### config.mk
export PLATFORM = ihp-sg13g2
export DESIGN_NAME = mig_seq_eval_flat
export DESIGN_NICKNAME = d
export VERILOG_FILES = /design/src/rtl/mig_seq_eval_if.sv /design/src/rtl/mig_seq_eval.sv /design/src/flat_wrapper.sv
export SDC_FILE = /design/constraint.sdc
export NUM_CORES = 1
export LEC_CHECK = 0
export ABC_AREA = 1
export BUFFER_PORTS_ARGS = -buffer_cell sg13g2_buf_2
export CORE_MARGIN = 18
export CORE_UTILIZATION = 45
export DETAILED_ROUTE_END_ITERATION = 8
export HOLD_SLACK_MARGIN = 0.02
export SLEW_MARGIN = 20
export SYNTH_ARGS = -nofsm -noshare
export SYNTH_HDL_FRONTEND = slang
export SYNTH_SLANG_ARGS = --single-unit
export TNS_END_PERCENT = 30
### constraint.sdc
create_clock -name clk -period 3.6 [get_ports clk]
set_clock_uncertainty 0.05 [all_clocks]
set_input_delay 1.08 -clock clk [delete_from_list [all_inputs] [get_ports clk]]
set_output_delay 1.08 -clock clk [all_outputs]
set_load 0.01 [all_outputs]
### src/rtl/mig_seq_eval_if.sv
// Bus bundle for mig_seq_eval: config port, input handshake and result handshake.
// With MIG_INV_EN defined, cfg_data gains three operand-complement bits on top.
interface mig_seq_eval_if #(
    parameter int N_IN    = 7,
    parameter int N_NODES = 6
);
    localparam int SEL_W = $clog2(N_IN + N_NODES + 1);
    localparam int AW    = (N_NODES > 1) ? $clog2(N_NODES) : 1;
`ifdef MIG_INV_EN
    localparam int CFG_W = 3 * SEL_W + 3;
`else
    localparam int CFG_W = 3 * SEL_W;
`endif

    logic               cfg_we;
    logic [AW-1:0]      cfg_addr;
    logic [CFG_W-1:0]   cfg_data;
    logic               cfg_drop;
    logic               in_valid;
    logic               in_ready;
    logic [N_IN-1:0]    x;
    logic               out_valid;
    logic               out_ready;
    logic               out;
    logic [N_NODES-1:0] nodes;

    modport master (
        output cfg_we, cfg_addr, cfg_data, in_valid, x, out_ready,
        input  cfg_drop, in_ready, out_valid, out, nodes
    );

    modport slave (
        input  cfg_we, cfg_addr, cfg_data, in_valid, x, out_ready,
        output cfg_drop, in_ready, out_valid, out, nodes
    );
endinterface

### src/rtl/mig_seq_eval.sv
// Sequential majority-of-three network evaluator: one node per cycle in index order.
// Optional MIG_INV_EN adds a per-operand complement bit to every config entry.
module mig_seq_eval #(
    parameter int N_IN    = 7,
    parameter int N_NODES = 6
) (
    input  logic           clk,
    input  logic           rst_n,
    mig_seq_eval_if.slave  bus
);
    localparam int SEL_W = $clog2(N_IN + N_NODES + 1);
    localparam int AW    = (N_NODES > 1) ? $clog2(N_NODES) : 1;
`ifdef MIG_INV_EN
    localparam int CFG_W = 3 * SEL_W + 3;
`else
    localparam int CFG_W = 3 * SEL_W;
`endif

    typedef enum logic [1:0] {IDLE, EVAL, DONE} state_t;

    state_t             state_q, state_d;
    logic [CFG_W-1:0]   cfg_mem [N_NODES];
    logic [N_IN-1:0]    x_q;
    logic [N_NODES-1:0] node_q;
    logic [AW-1:0]      cnt_q;
    logic               drop_q;
    logic               cfg_ok, cfg_wr, accept, last_node;
    logic [CFG_W-1:0]   entry;
    logic               opa, opb, opc, node_val;

    // Only earlier nodes are visible to node k; self/forward and out-of-range selects read 0.
    function automatic logic operand(input logic [SEL_W-1:0] sel, input logic [AW-1:0] k,
                                     input logic [N_IN-1:0] xv, input logic [N_NODES-1:0] nv);
        logic v;
        v = 1'b0;
        for (int i = 0; i < N_IN; i++)
            if (int'(sel) == i + 1) v = xv[i];
        for (int j = 0; j < N_NODES; j++)
            if (int'(sel) == N_IN + 1 + j && j < int'(k)) v = nv[j];
        return v;
    endfunction

    function automatic logic maj3(input logic a, input logic b, input logic c);
        return (a & b) | (a & c) | (b & c);
    endfunction

    assign cfg_ok    = (state_q == IDLE) && (int'(bus.cfg_addr) < N_NODES);
    assign cfg_wr    = bus.cfg_we && cfg_ok;
    assign accept    = (state_q == IDLE) && bus.in_valid;
    assign last_node = (int'(cnt_q) == N_NODES - 1);

    always_comb begin
        entry = cfg_mem[cnt_q];
        opa   = operand(entry[SEL_W-1:0],         cnt_q, x_q, node_q);
        opb   = operand(entry[2*SEL_W-1:SEL_W],   cnt_q, x_q, node_q);
        opc   = operand(entry[3*SEL_W-1:2*SEL_W], cnt_q, x_q, node_q);
`ifdef MIG_INV_EN
        opa   = opa ^ entry[3*SEL_W];
        opb   = opb ^ entry[3*SEL_W+1];
        opc   = opc ^ entry[3*SEL_W+2];
`endif
        node_val = maj3(opa, opb, opc);
    end

    always_ff @(posedge clk) begin
        if (!rst_n) state_q <= IDLE;
        else        state_q <= state_d;
    end

    always_comb begin
        state_d = state_q;
        case (state_q)
            IDLE:    if (bus.in_valid) state_d = EVAL;
            EVAL:    if (last_node)    state_d = DONE;
            DONE:    if (bus.out_ready) state_d = IDLE;
            default: state_d = IDLE;
        endcase
    end

    always_comb begin
        bus.in_ready  = (state_q == IDLE) && rst_n;
        bus.out_valid = (state_q == DONE);
        bus.out       = node_q[N_NODES-1];
        bus.nodes     = node_q;
        bus.cfg_drop  = drop_q;
    end

    // A write in the same cycle as the accept lands first, so the new entry is evaluated.
    always_ff @(posedge clk) begin
        if (!rst_n) begin
            for (int i = 0; i < N_NODES; i++) cfg_mem[i] <= '0;
            x_q    <= '0;
            node_q <= '0;
            cnt_q  <= '0;
            drop_q <= 1'b0;
        end else begin
            drop_q <= bus.cfg_we && !cfg_ok;
            if (cfg_wr) cfg_mem[bus.cfg_addr] <= bus.cfg_data;
            if (accept) begin
                x_q   <= bus.x;
                cnt_q <= '0;
            end
            if (state_q == EVAL) begin
                node_q[cnt_q] <= node_val;
                cnt_q         <= cnt_q + 1'b1;
            end
        end
    end
endmodule

### src/flat_wrapper.sv
// flat-port wrapper written by rule: the top's interface ports become plain ports
module mig_seq_eval_flat 
#(
    parameter int N_IN    = 7,
    parameter int N_NODES = 6
)
  (clk, rst_n, bus_cfg_we, bus_cfg_addr, bus_cfg_data, bus_in_valid, bus_x, bus_out_ready, bus_cfg_drop, bus_in_ready, bus_out_valid, bus_out, bus_nodes);
  mig_seq_eval_if #(.N_IN(N_IN), .N_NODES(N_NODES)) bus_i ();
  input  logic clk;
  input  logic rst_n;
  input wire logic [$bits(bus_i.cfg_we)-1:0] bus_cfg_we;
  input wire logic [$bits(bus_i.cfg_addr)-1:0] bus_cfg_addr;
  input wire logic [$bits(bus_i.cfg_data)-1:0] bus_cfg_data;
  input wire logic [$bits(bus_i.in_valid)-1:0] bus_in_valid;
  input wire logic [$bits(bus_i.x)-1:0] bus_x;
  input wire logic [$bits(bus_i.out_ready)-1:0] bus_out_ready;
  output wire logic [$bits(bus_i.cfg_drop)-1:0] bus_cfg_drop;
  output wire logic [$bits(bus_i.in_ready)-1:0] bus_in_ready;
  output wire logic [$bits(bus_i.out_valid)-1:0] bus_out_valid;
  output wire logic [$bits(bus_i.out)-1:0] bus_out;
  output wire logic [$bits(bus_i.nodes)-1:0] bus_nodes;
  assign bus_i.cfg_we = bus_cfg_we;
  assign bus_i.cfg_addr = bus_cfg_addr;
  assign bus_i.cfg_data = bus_cfg_data;
  assign bus_i.in_valid = bus_in_valid;
  assign bus_i.x = bus_x;
  assign bus_i.out_ready = bus_out_ready;
  assign bus_cfg_drop = bus_i.cfg_drop;
  assign bus_in_ready = bus_i.in_ready;
  assign bus_out_valid = bus_i.out_valid;
  assign bus_out = bus_i.out;
  assign bus_nodes = bus_i.nodes;
  mig_seq_eval #(.N_IN(N_IN), .N_NODES(N_NODES)) u_core (.clk(clk), .rst_n(rst_n), .bus(bus_i));
endmodule
==> results of run 1 <==
## through the flow
stage | instance area [um^2] | instances | hold slack [ns]
2_1_floorplan | 10300 | 761 | 0.215
6_report | 11200 | 817 | 0.238
3_5_place_dp | 10400 | 798 | 0.230
5_1_grt | 11200 | 817 | 0.251
4_1_cts | 11200 | 817 | 0.240
3_3_place_gp | 10400 | 798 | 0.227
## path summary, 6_finish.rpt
check | from | endpoint | slack (ns) | cells after the start
min reg2reg | u_core.cfg_mem[1][6] | u_core.cfg_mem[1][6] | 0.24 | 2
min | u_core.cfg_mem[1][6] | u_core.cfg_mem[1][6] | 0.24 | 2
max reg2reg | register | u_core.bus.nodes[3] | 1.47 | 19
max | rst_n | bus_in_ready | 1.03 | 4
## sequential cells by signal, indices dropped and copies added (netlist names), named ones only
signal and cells:
u_core.cnt_q 3, u_core.x_q 7, u_core.cfg_mem 72, u_core.state_q 2, u_core.bus.nodes 6, u_core.bus.cfg_drop 1
## placed cells by master (no fill, tap or decap), types with 2 or more instances in the layout
cell type        synthesis  routed
sg13g2_a21oi_1          34      34
sg13g2_nand2b_2          2       2
sg13g2_nand3_1          34      34
sg13g2_nand2_1         140     140
sg13g2_nor2_2            9       9
sg13g2_nor2b_1          10      10
sg13g2_nor3_1           12      12
sg13g2_nor3_2            6       6
sg13g2_tiehi             1      94
sg13g2_a21oi_2          11      11
sg13g2_buf_1            14      35
sg13g2_buf_16            4      16
sg13g2_nor2b_2           2       2
sg13g2_buf_2             9      36
sg13g2_nand2_2          28      28
sg13g2_inv_1            64      66
sg13g2_nand2b_1         13      13
sg13g2_o21ai_1         114     114
sg13g2_and2_1            4       4
sg13g2_dfrbpq_1         94      94
sg13g2_nor2_1           50      50
## worst max-delay path, cell delays in order
cell,delay [ns]
sg13g2_buf_2,0.07
sg13g2_inv_1,0.09
sg13g2_nor3_1,0.09
sg13g2_buf_2,0.11
## per-layer routing
| metal | part of all wire (%) | track usage, % | vias to the layer above |
|---|---|---|---|
| Metal1 | - | - | 2430 |
| Metal2 | 54 | 17.8 | 1903 |
| Metal3 | 43 | 11.1 | 94 |
| Metal4 | 2.7 | 0.0135 | 0 |
| Metal5 | 0 | 0 | - |
## logic make-up after synthesis
kind of cell	share of synthesized area (%)
AOI/OAI and AO/OA	15.6
buffers and inverters	9.38
DFF	47.7
other	0.0752
and+or+nand+nor	27.3
## final cells by class
| type | count | area share, % |
|---|---|---|
| sequential | 94 | 41.2 |
| multi-input combinational | 472 | 37.0 |
| clock buffer | 17 | 6.71 |
| tie | 94 | 6.11 |
| inverter | 67 | 3.69 |
| clock inverter | 2 | 0.0974 |
| timing repair buffer | 71 | 5.20 |
## power by group through the flow
stage / logic, mW / registers (mW) / clock network, mW
detailed placement: 0.126 / 1.48 / 0
global placement: 0.122 / 1.48 / 0
floorplan: 0.0930 / 1.48 / 0
global route: 0.145 / 1.47 / 1.04
CTS: 0.126 / 1.47 / 1.00
finish: 0.127 / 1.47 / 0.979
==> results.txt, run 1 <==
* Via count of the first global-routing pass: ~4,400
* CTS Hold Buffers Added: 0
- Clock-pin transition on the worst setup and hold timing paths: 0.03 ns
- In this run the tool buffered the top-level ports with 36 buffer cells.
- CTS tree: done
- Measured along the y axis, the die boundary spans 182 um.
* Area growth from synthesis to final layout: 15.8%
- Counting instances in the post-synthesis netlist gives the leading cell types as 140 x sg13g2_nand2_1, 114 x sg13g2_o21ai_1, 94 x sg13g2_dfrbpq_1, 64 x sg13g2_inv_1, 50 x sg13g2_nor2_1.
- For this block, the routed nets add up to between 15,000 and 20,000 um of wire.
- Final Hold Violating Endpoints: 0
* Maximum buffer depth of the clock tree: 2
- Critical Path Source Type: primary input
- DRT Metal2 WL: 9090 um
- The die covers ~33,000 um^2.
* Synthesized flop and latch total: 94
- VDD sags by at most 15.4 mV.
* Accumulated negative setup slack: 0 ns
- By area the synthesized netlist is led by sg13g2_dfrbpq_1 48%, sg13g2_o21ai_1 11%, sg13g2_nand2_1 11%, sg13g2_nor2_1 3.8%, sg13g2_inv_1 3.6%.
* Count of instances resized after the clock tree is built: 0
- The multi-input combinational cells in the finished layout cover a total of between 4000 and 5000 um^2.
- Synthesis produced a netlist whose cell count is 668.
* First-pass GRT wire length: ~27,000 um
- Counting the buffers created by CTS gives 17.
- Req. time, crit path: approximately 2.5 ns
- Setup repair after global routing left no endpoint under its margin.
* Placeable core region: roughly 21,000 um^2
* Time the final worst path needs with I/O delays and setup: around 2.6 ns
- Critical path class: in2out
- Initial antenna violation count: 0
- Part of the power in the clock network: 38.0%
* Flop pwr share: 57.1%
- Placement Setup Slack: 1.02 ns
* Initial standard-cell utilization of the core: between 40% and 50%
- Number of placement rows: 38
* Mean instance size in the synthesized netlist: 14.4 um^2
- Across all setup checks in the final design, the least slack found is about 1.0 ns.
- The biggest area contributor in the post-synthesis netlist is sg13g2_dfrbpq_1.
- The mapped netlist covers approximately 9700 um^2.
* Arr. time, crit path: 1.44 ns
* Diodes inserted: 0
- Sequential elements use a little under half of the synthesized area.
- Routed length on Metal3: around 7300 um
- Summed over all layers, the global routing overflow is 0.
- Overall power after layout: ~2.6 mW
* Total number of vias: between 4,000 and 5,000
* Utilization after layout: 53.3%
- The root buffer cell chosen for the clock tree is sg13g2_buf_8.
* Clk sinks: 94
- Violations in the final reports: max-fanout violations
* Main synth FF type: sg13g2_dfrbpq_1
- Dividing the detail-routed wire length by the instance count gives approximately 21 um.
- STA classifies the critical path endpoint as an output pin.
- Worst-Margin Slew: around 0.28 ns
* Setup violations, final: 0
- Net switching is 16.1% of the power.
* Period Utilization, post-route: a little under three quarters
* Int Pwr: about 2.2 mW
- Tapcell Cnt: 0
* Clock latency on the worst-skew pair: 0.30 ns
* Remaining routing DRC violations: 0
* Power per cell area: about 230 nW/um^2
* Post-CTS Repair Setup Buffers: 0
- After legalization and detailed placement, the total HPWL measured approximately 14,000 um.
- For this design the static power due to leakage is around 660 nW.
- The H-tree was split into 4 levels.
- The most common cell in the synthesized netlist is sg13g2_nand2_1.
- The analysis attributes to net switching a power of between 0.4 and 0.5 mW.
- First DRT Iteration DRCs: between 200 and 300
- Summing all flip-flop and latch instances after layout gives around 4600 um^2.
- Outcome: finished, violations left
- Across the run, the number of max-cap violations was 0.
- Worst slew margin relative to its limit: approximately 89%
- Summed over all nets, wire length on Metal4 after detailed routing comes to about 450 um.
* Fraction of layout instances using a drive strength above 1: approximately 14%
* Pins Over Slew Limit: 0
- In this run the worst path has a maximum fanout of 5.
* Remaining antenna violation count: 0
- In this run the biggest area consumer among cell types represents 47.7% of the synthesized area.
- Distinct cells, synth: 29
- Using the TritonRoute via totals, the vias-per-cell ratio works out to around 5.4.
- Number of I/O pins: 37
* Synth Warn #: 3
* Pins over their fanout limit: 1
- The floorplan step set the die width to about 180 um.
* Class of the tightest hold or removal check: reg2reg
* Number of detailed-route iterations in the first pass: 4
- Global-route usage over all layers: 7.04%
* Gate power share: 4.9%
* Achievable frequency: roughly 0.39 GHz
* Pin count of the biggest net entering global routing: 17
- After the last flow step, the layout net total stands at about 840.
- Filler Cell Count: 1,240
- At the end of routability-driven placement, the weighted congestion stood at between 0.4 and 0.5.
(Power assumes the default switching activity.)
==> inputs of run 2 (changes only) <==
- ABC_AREA: 1 -> 0
- PLACE_DENSITY: default -> 0.67
- clock period: 3.6 -> 2.3 ns (I/O delays scaled with it)
==> run 2 against run 1 <==
The flow still finishes with violations (max-fanout violations). Global-route usage rose by 0.87 points. Core utilization increased by 0.64 points. First-iteration DRC count decreased by 3.9%. Largest power group unchanged. Synthesized area is 2.2% higher.
==> results.txt, run 2 <==
* CTS tree: done
* Critical path class: reg2reg
- Pins over their fanout limit: 1 (unchanged)
* Max capacitance violation total: 0 (unchanged)
- Number of I/O pins: 37 (unchanged)
* Period Utilization, post-route: between 80% and 90%
* Largest register FFs: 72 (unchanged)
- The final HPWL from detailed placement was 15,600 um (+14%).
- The register with the most flip-flops in the final layout is u_core.cfg_mem.
* Via count of the first global-routing pass: 4,656 (+4.8%)
- The post-synthesis share of cell area spent on and, or, nand and nor gates is 19.6% (-7.7 points).
* Synthesized flop and latch total: 94 (unchanged)
- STA classifies the critical path endpoint as a register.
- The number of nets with antenna violations after detailed routing was 0 (unchanged).
- Setup violations, final: 0 (unchanged)
* Post-CTS Repair Setup Buffers: 0 (unchanged)
- Pins Over Slew Limit: 0 (unchanged)
* Tapcell Cnt: 0 (unchanged)
- The Metal2 routed wirelength after detailed routing is 10,000 um (+10%).
* Number of port buffers: 36 (unchanged)
- First DRT Iteration DRCs: 248 (-3.9%)
* Layout net count: 765 (-9.4%)
- Subtracting the final worst setup slack from the clock period gives slightly above 2 ns.
* Total number of vias: 4,633 (+4.7%)
* Uppermost layer routed: Metal5
* Main synth FF type: sg13g2_dfrbpq_1
- Setup repair after global routing missed its margin: no
- The total length of routed Metal4 wires is 639 um (+41%).
- The height of the chip was 184 um (+0.87%).
- CTS Hold Buffers Added: 0 (unchanged)
* Top-count cell post-synth: sg13g2_dfrbpq_1
- Final Hold Violating Endpoints: 0 (unchanged)
- Top area cells in the synthesized netlist: sg13g2_dfrbpq_1 47%, sg13g2_o21ai_1 7.9%, sg13g2_mux2_1 7.0%, sg13g2_nand3_1 5.5%, sg13g2_nand2_1 5.1%
- Number of buffer and inverter instances along the worst setup path: 2 (-1)
- Chain of cells forming the critical path: buf_1, mux2_1, a22oi_1, nand2_2, and3_1, a221oi_1, nand4_1, buf_1, nor2_2, a221oi_1
* Sequential area share after synthesis: 46.7% (-1.0 points)
- The biggest area contributor in the post-synthesis netlist is sg13g2_dfrbpq_1.
- The power density over the cells came to 354 nW/um^2 (+53%).
- The total CTS buffers is 17 (unchanged).
- Broken down by cell family, the worst path's largest delay share belongs to simple AND/OR/NAND/NOR gates.
- Distinct cells, synth: 36 (+24%)
- Highest-delay cell along the critical path: sg13g2_dfrbpq_1
* Pin count of the biggest net entering global routing: 17 (unchanged)
* Diodes inserted: 0 (unchanged)
* Clock latency on the worst-skew pair: 0.30 ns (about the same)
- Placed cell areas: 10,700 um^2 (+2.4%)
* Worst-Margin Slew: 0.438 ns (+0.154 ns)
* Violations in the final reports: max-fanout violations
- Count of instances resized after the clock tree is built: 0 (unchanged)
* Max stage delay on crit path: 0.28 ns (+0.17 ns)
* Accumulated negative setup slack: 0 ns (unchanged)
* Post-detailed-route wirelength per cell: 26.3 um (+27%)
* Cell area after layout: 11,400 um^2 (+2.2%)
- The number of clock sinks was 94 (unchanged).
* Utilization after layout: 53.9% (+0.64 points)
- The final routed wirelength across all metal layers is 19,400 um (+15%).
- First-pass GRT wire length: 30,100 um (+10%)
- Post-synthesis share of cell area spent on xor and xnor gates: 0% (unchanged)
- The CTS clock-pin slew for the worst setup and hold paths was 0.03 ns (about the same).
* GRT overflow: 0 (unchanged)
* Outcome: finished, violations left
* Class of the tightest hold or removal check: reg2reg
* Number of placement rows: 38 (unchanged)
- The clock tree buffer depth came to 2 (unchanged).
* Global-route usage over all layers: 7.91% (+0.87 points)
- The core outline area was 21,200 um^2 (+0.99%).
- Worst Min Path Start: u_core.cfg_mem[5][1]
- In the layout the commonest cells are 94 x sg13g2_dfrbpq_1, 94 x sg13g2_tiehi, 86 x sg13g2_o21ai_1.
- Detailed-route vias per instance: 6.28 (+16%)
- Number of standard cells after synthesis: 584 (-13%)
- Timing would allow up to 0.497 GHz.
- The number of antenna violations at the first check in global routing was 0 (unchanged).
- The cell leakage power came to 665 nW (+1.4%).
* Overall die width: 184 um (+0.87%)
- The data arrival at the endpoint of the critical path is 2.13 ns (+0.69 ns).
* Req. time, crit path: 2.42 ns (-0.05 ns)
* Fraction of synthesized area in multiplexers: 11.1% (+11 points)
- Maximum fanout along the worst path: 7 (+2)
- The post-synthesis compound-gate area fraction is 14.7% (-0.87 points).
* Routed length on Metal3: 8720 um (+19%)
- Combinational family with the most area after synthesis: simple AND/OR/NAND/NOR gates
- The total iterations of the first detailed-routing run came to 4 (unchanged).
- The synthesized area was 9860 um^2 (+2.2%).
- Synth Warn #: 3 (unchanged)
- The area growth from synthesis to layout is 15.8% (about the same).
- Final GP Congestion: 0.497 (+5.2%)
- The per-instance average area after synthesis came to 16.9 um^2 (+17%).
- Overall power after layout: 4.04 mW (+57%)
* Critical Path Source Type: register
- The share of cells above drive strength 1 was 10.4% (-3.5 points).
* Maximum level of the CTS H-tree: 4 (unchanged)
- Initial standard-cell utilization of the core: 46.6% (+0.54 points)
* Worst slew margin relative to its limit: 82.5% (-6.1 points)
* Peak supply drop: 5.85 mV (-62%)
- Fraction of post-synthesis cell area in the top cell type by area: 46.7% (-1.0 points)
- By count the netlist is led by 94 x sg13g2_dfrbpq_1, 86 x sg13g2_o21ai_1, 69 x sg13g2_nand2_1, 60 x sg13g2_nand3_1, 38 x sg13g2_mux2_1.
* Clock Root Buffer: sg13g2_buf_8
- Remaining routing DRC violations: 0 (unchanged)
* Die ar.: 33,900 um^2 (+1.8%)
## run 2: stage by stage
stage / hold WS [ns] / std cells / worst slack, ns
after floorplan: 0.212 / 677 / 0.471
after detailed placement: 0.235 / 719 / 0.290
final: 0.248 / 738 / 0.289
after CTS: 0.244 / 738 / 0.307
after global placement: 0.236 / 719 / 0.288
after global routing: 0.258 / 738 / 0.141
## run 2: where the power goes
group	internal [mW]	total (mW)	switching [mW]
combinational	0.0898	0.212	0.122
clock	1.04	1.53	0.489
sequential	2.27	2.30	0.0255
## run 2: cell families after synthesis
group                  Yosys count
AND/OR/NAND/NOR                220
other                            1
multiplexers                    50
flip-flops                      94
buffers and inverters           75
AO/OA/AOI/OAI                  144
## run 2: per-layer routing
layer	global-route usage (%)	vias up
Metal4	0.0398	2
Metal3	12.7	123
Metal5	0	-
Metal2	19.7	2141
Metal1	-	2367
## run 2: final cells by class
type | count | area, um^2
clock buffers | 17 | 749
clock inverters | 2 | 10.9
fillers | 1197 | 9750
inverters | 27 | 149
multi-input cells | 414 | 4470
flip-flops and latches | 94 | 4600
tie cells | 94 | 682
repair buffers | 90 | 749
## run 2: worst min-delay path: stages, from the launching register on
cell,delay [ns]
sg13g2_dfrbpq_1,0.19
sg13g2_nand2_1,0.04
sg13g2_o21ai_1,0.04
## run 2: path summary, 6_finish.rpt
kind	endpoint	slack [ns]	cells after the start
setup / recovery	u_core.bus.nodes[2]	0.29	10
hold / removal	u_core.cfg_mem[5][1]	0.25	2
hold reg to reg	u_core.cfg_mem[5][1]	0.25	2
setup reg to reg	u_core.bus.nodes[2]	0.29	10
==> inputs of run 3 (changes only) <==
--- a/config.mk
+++ b/config.mk
@@ -8,4 +8,5 @@
 export ABC_AREA = 0
 export BUFFER_PORTS_ARGS = -buffer_cell sg13g2_buf_2
+export CAP_MARGIN = 30
 export CORE_MARGIN = 18
 export CORE_UTILIZATION = 45
==> constraint.sdc (replaced) <==
create_clock -name clk -period 2.3 [get_ports clk]
set_clock_uncertainty 0.05 [all_clocks]
set_input_delay 0.23 -clock clk [delete_from_list [all_inputs] [get_ports clk]]
set_output_delay 0.23 -clock clk [all_outputs]
set_load 0.01 [all_outputs]
==> run 3 against run 2 <==
The run still ends with max-fanout violations unresolved. Critical endpoint is now u_core.bus.nodes[3]. Wire length decreased by 3.1%. Combinational power decreased by 2%. First-iteration DRC count increased by 19%. Clock-buffer cell count unchanged. Register-to-register slack got worse by 0.05 ns. Core utilization decreased by 0.19 points. Cell count decreased by 0.41%. Non-clock buffer count decreased by 3. Sequential cell count unchanged. Die area unchanged. Global-route usage decreased by 0.15 points.
==> results.txt, run 3 (synthesis gave the netlist of run 2 again) <==
- Outcome: finished, violations left
- Violations in the final reports: max-fanout violations
- Global-route usage over all layers: 7.76% (-0.15 points)
- Max stage delay on crit path: 0.27 ns (about the same)
- Capturing element type of the critical path: register
- The final number of max-transition violations is 0 (unchanged).
- The share of the clock period used by the worst path was 89.4% (+2.0 points).
- Overall die width: 184 um (unchanged)
- The length in cells of the worst reg-to-reg path is 10 (unchanged).
* Number of I/O pins: 37 (unchanged)
- DRT Metal2 WL: 9630 um (-4.0%)
- First DRT Iteration DRCs: 294 (+19%)
* Net switching fraction of the power: 15.9% (+0.10 points)
- Via count of the first global-routing pass: 4,615 (-0.88%)
- The share of cells above drive strength 1 was 9.93% (-0.50 points).
- The number of fill cells was 1,195 (-0.17%).
- Critical Path Source Type: register
* Tapcell Cnt: 0 (unchanged)
* Number of buffers inserted during clock tree synthesis: 17 (unchanged)
- The largest fanout on the critical path is 8 (+1).
- Placeable core region: 21,200 um^2 (unchanged)
- The worst register-to-register path ends at u_core.bus.nodes[3].
- Placed cell areas: 10,600 um^2 (-0.53%)
- The worst endpoint required time came to 2.42 ns (about the same).
* Post-detailed-route wirelength per cell: 25.6 um (-2.7%)
- The wire length of the first global-routing pass was 30,000 um (-0.22%).
- Remaining routing DRC violations: 0 (unchanged)
- The number of clock sinks was 94 (unchanged).
* Pins over their fanout limit: 1 (unchanged)
- Final GP Congestion: 0.466 (-6.2%)
- Initial standard-cell utilization of the core: 46.6% (unchanged)
- The number of hold-repair buffers added at the cts stage came to 0 (unchanged).
- Part of the power in the clock network: 38.1% (about the same)
- Hold Path Cell Cnt: 3 (+1)
- The largest net degree at the start of global routing was 17 (unchanged).
- The maximum vdd drop is 3.28 mV (-44%).
- Accumulated negative setup slack: 0 ns (unchanged)
- Traced cell by cell, the critical path runs through buf_1, mux2_1, a22oi_1, nand2_2, mux2_1, a221oi_1, nand4_1, buf_1, o21ai_1, o21ai_1.
- Die ar.: 33,900 um^2 (unchanged)
- Leading cell types in the layout, fill and taps excluded: 94 x sg13g2_dfrbpq_1, 94 x sg13g2_tiehi, 86 x sg13g2_o21ai_1
* Count of instances resized after the clock tree is built: 0 (unchanged)
- Arr. time, crit path: 2.18 ns (+0.05 ns)
* Time the final worst path needs with I/O delays and setup: 2.06 ns (+0.0463 ns)
* Highest-delay cell along the critical path: sg13g2_dfrbpq_1
- Setup slack of the critical path after layout: 0.243 ns (-0.0463 ns)
- The final worst hold slack is 0.0502 ns (-0.197 ns).
- Post-CTS Repair Setup Buffers: 0 (unchanged)
- Clock latency on the worst-skew pair: 0.31 ns (about the same)
* Drt total wl: 18,800 um (-3.1%)
- The maximum achievable frequency is 0.486 GHz (-2.3%).
* Reg2Reg Setup Slack: 0.24 ns (-0.05 ns)
- The tree is rooted in a sg13g2_buf_8.
- Routed length on Metal3: 8470 um (-2.9%)
* Total number of vias: 4,523 (-2.4%)
- Flop pwr share: 56.8% (about the same)
* Power per cell area: 355 nW/um^2 (+0.41%)
- The share of total power in combinational logic is 5.1% (-0.2 points).
- The total iterations of the first detailed-routing run came to 4 (unchanged).
- Worst hold endpoint: u_core.cfg_mem[1][5]
* Top reg by flops: u_core.cfg_mem
- The total overflow reported by the global router was 0 (unchanged).
* Cell area after layout: 11,400 um^2 (-0.35%)
- Placement Setup Slack: 0.297 ns (+0.00675 ns)
* Worst-Margin Slew: 0.452 ns (+0.0135 ns)
- The tightest slew margin relative to the limit was 82.0% (-0.54 points).
* Number of port buffers: 36 (unchanged)
* Leakage power of the design: 665 nW (about the same)
- The total design power came to 4.04 mW (about the same).
- The critical path is of the reg2reg type.
- Switching Power: 0.642 mW (+0.72%)
* Setup repair after global routing missed its margin: no
* Final Hold Violating Endpoints: 0 (unchanged)
- Die outline height: 184 um (unchanged)
- Metal4 Routed Length: 693 um (+8.5%)
* CTS tree: done
* Initial antenna violation count: 0 (unchanged)
- The CTS H-tree depth was 4 (unchanged).
- The final HPWL from detailed placement came to 15,100 um (-3.1%).
- The number of max-cap violations is 0 (unchanged).
- Compared with the post-synthesis result, the final layout area differs by 15.4%.
- Worst Min Path Start: bus_cfg_data[5]
- The number of setup violations in the final report came to 0 (unchanged).
* Layout net count: 762 (-0.39%)
- Clock-pin transition on the worst setup and hold timing paths: 0.03 ns (about the same)
- The clock tree buffer depth was 2 (unchanged).
- The flip-flop count of the largest register after layout was 72 (unchanged).
- Detailed-route vias per instance: 6.15 (-2.0%)
- Diodes inserted: 0 (unchanged)
- Int Pwr: 3.40 mW (about the same)
- The total number of placement rows is 38 (unchanged).
- Remaining antenna violation count: 0 (unchanged)
* Class of the tightest hold or removal check: in2reg
[run 3: worst max path at each step]
stage,start,to,cells past startpoint,slack [ns]
after floorplan,register,u_core.bus.nodes[5],10,0.65
after global placement,register,u_core.bus.nodes[5],9,0.36
after detailed placement,register,u_core.bus.nodes[3],10,0.30
after CTS,register,u_core.bus.nodes[3],10,0.27
after global routing,register,u_core.bus.nodes[3],10,0.07
final,register,u_core.bus.nodes[3],10,0.24
[run 3: metrics by stage]
stage,cells,util [%]
finish,735,53.8
global route,735,53.8
CTS,734,53.7
detailed placement,715,50.1
global placement,715,50.1
floorplan,677,-
[run 3: cell type report]
class	instances	area [um^2]	area share, %
Multi-Input combinational cell	414	4470	39.3
Tie cell	94	682	6.00
Clock buffer	17	749	6.59
Inverter	27	149	1.31
Sequential cell	94	4600	40.5
Timing Repair Buffer	87	709	6.24
Clock inverter	2	10.9	0.0957
[run 3: power groups by stage]
| stage | registers [mW] | logic (mW) | clock network, mW |
|---|---|---|---|
| 2_1_floorplan | 2.30 | 0.167 | 0 |
| 3_3_place_gp | 2.31 | 0.198 | 0 |
| 3_5_place_dp | 2.32 | 0.203 | 0 |
| 4_1_cts | 2.30 | 0.204 | 1.57 |
| 5_1_grt | 2.30 | 0.231 | 1.63 |
| 6_report | 2.29 | 0.207 | 1.54 |
[run 3: layer usage]
metal / track usage [%] / part of all wire [%] / vias up
Metal1: - / - / 2350
Metal2: 18.9 / 51 / 2049
Metal3: 12.5 / 45 / 121
Metal4: 0.332 / 3.7 / 3
Metal5: 0 / 0.069 / -
[run 3: worst max-delay path: cells and delay by family, from the launching register on]
kind	cells	cell delay, ns
buffers and inverters	2	0.37
and+or+nand+nor	2	0.29
DFF	1	0.27
AOI/OAI and AO/OA	4	0.59
muxes	2	0.36
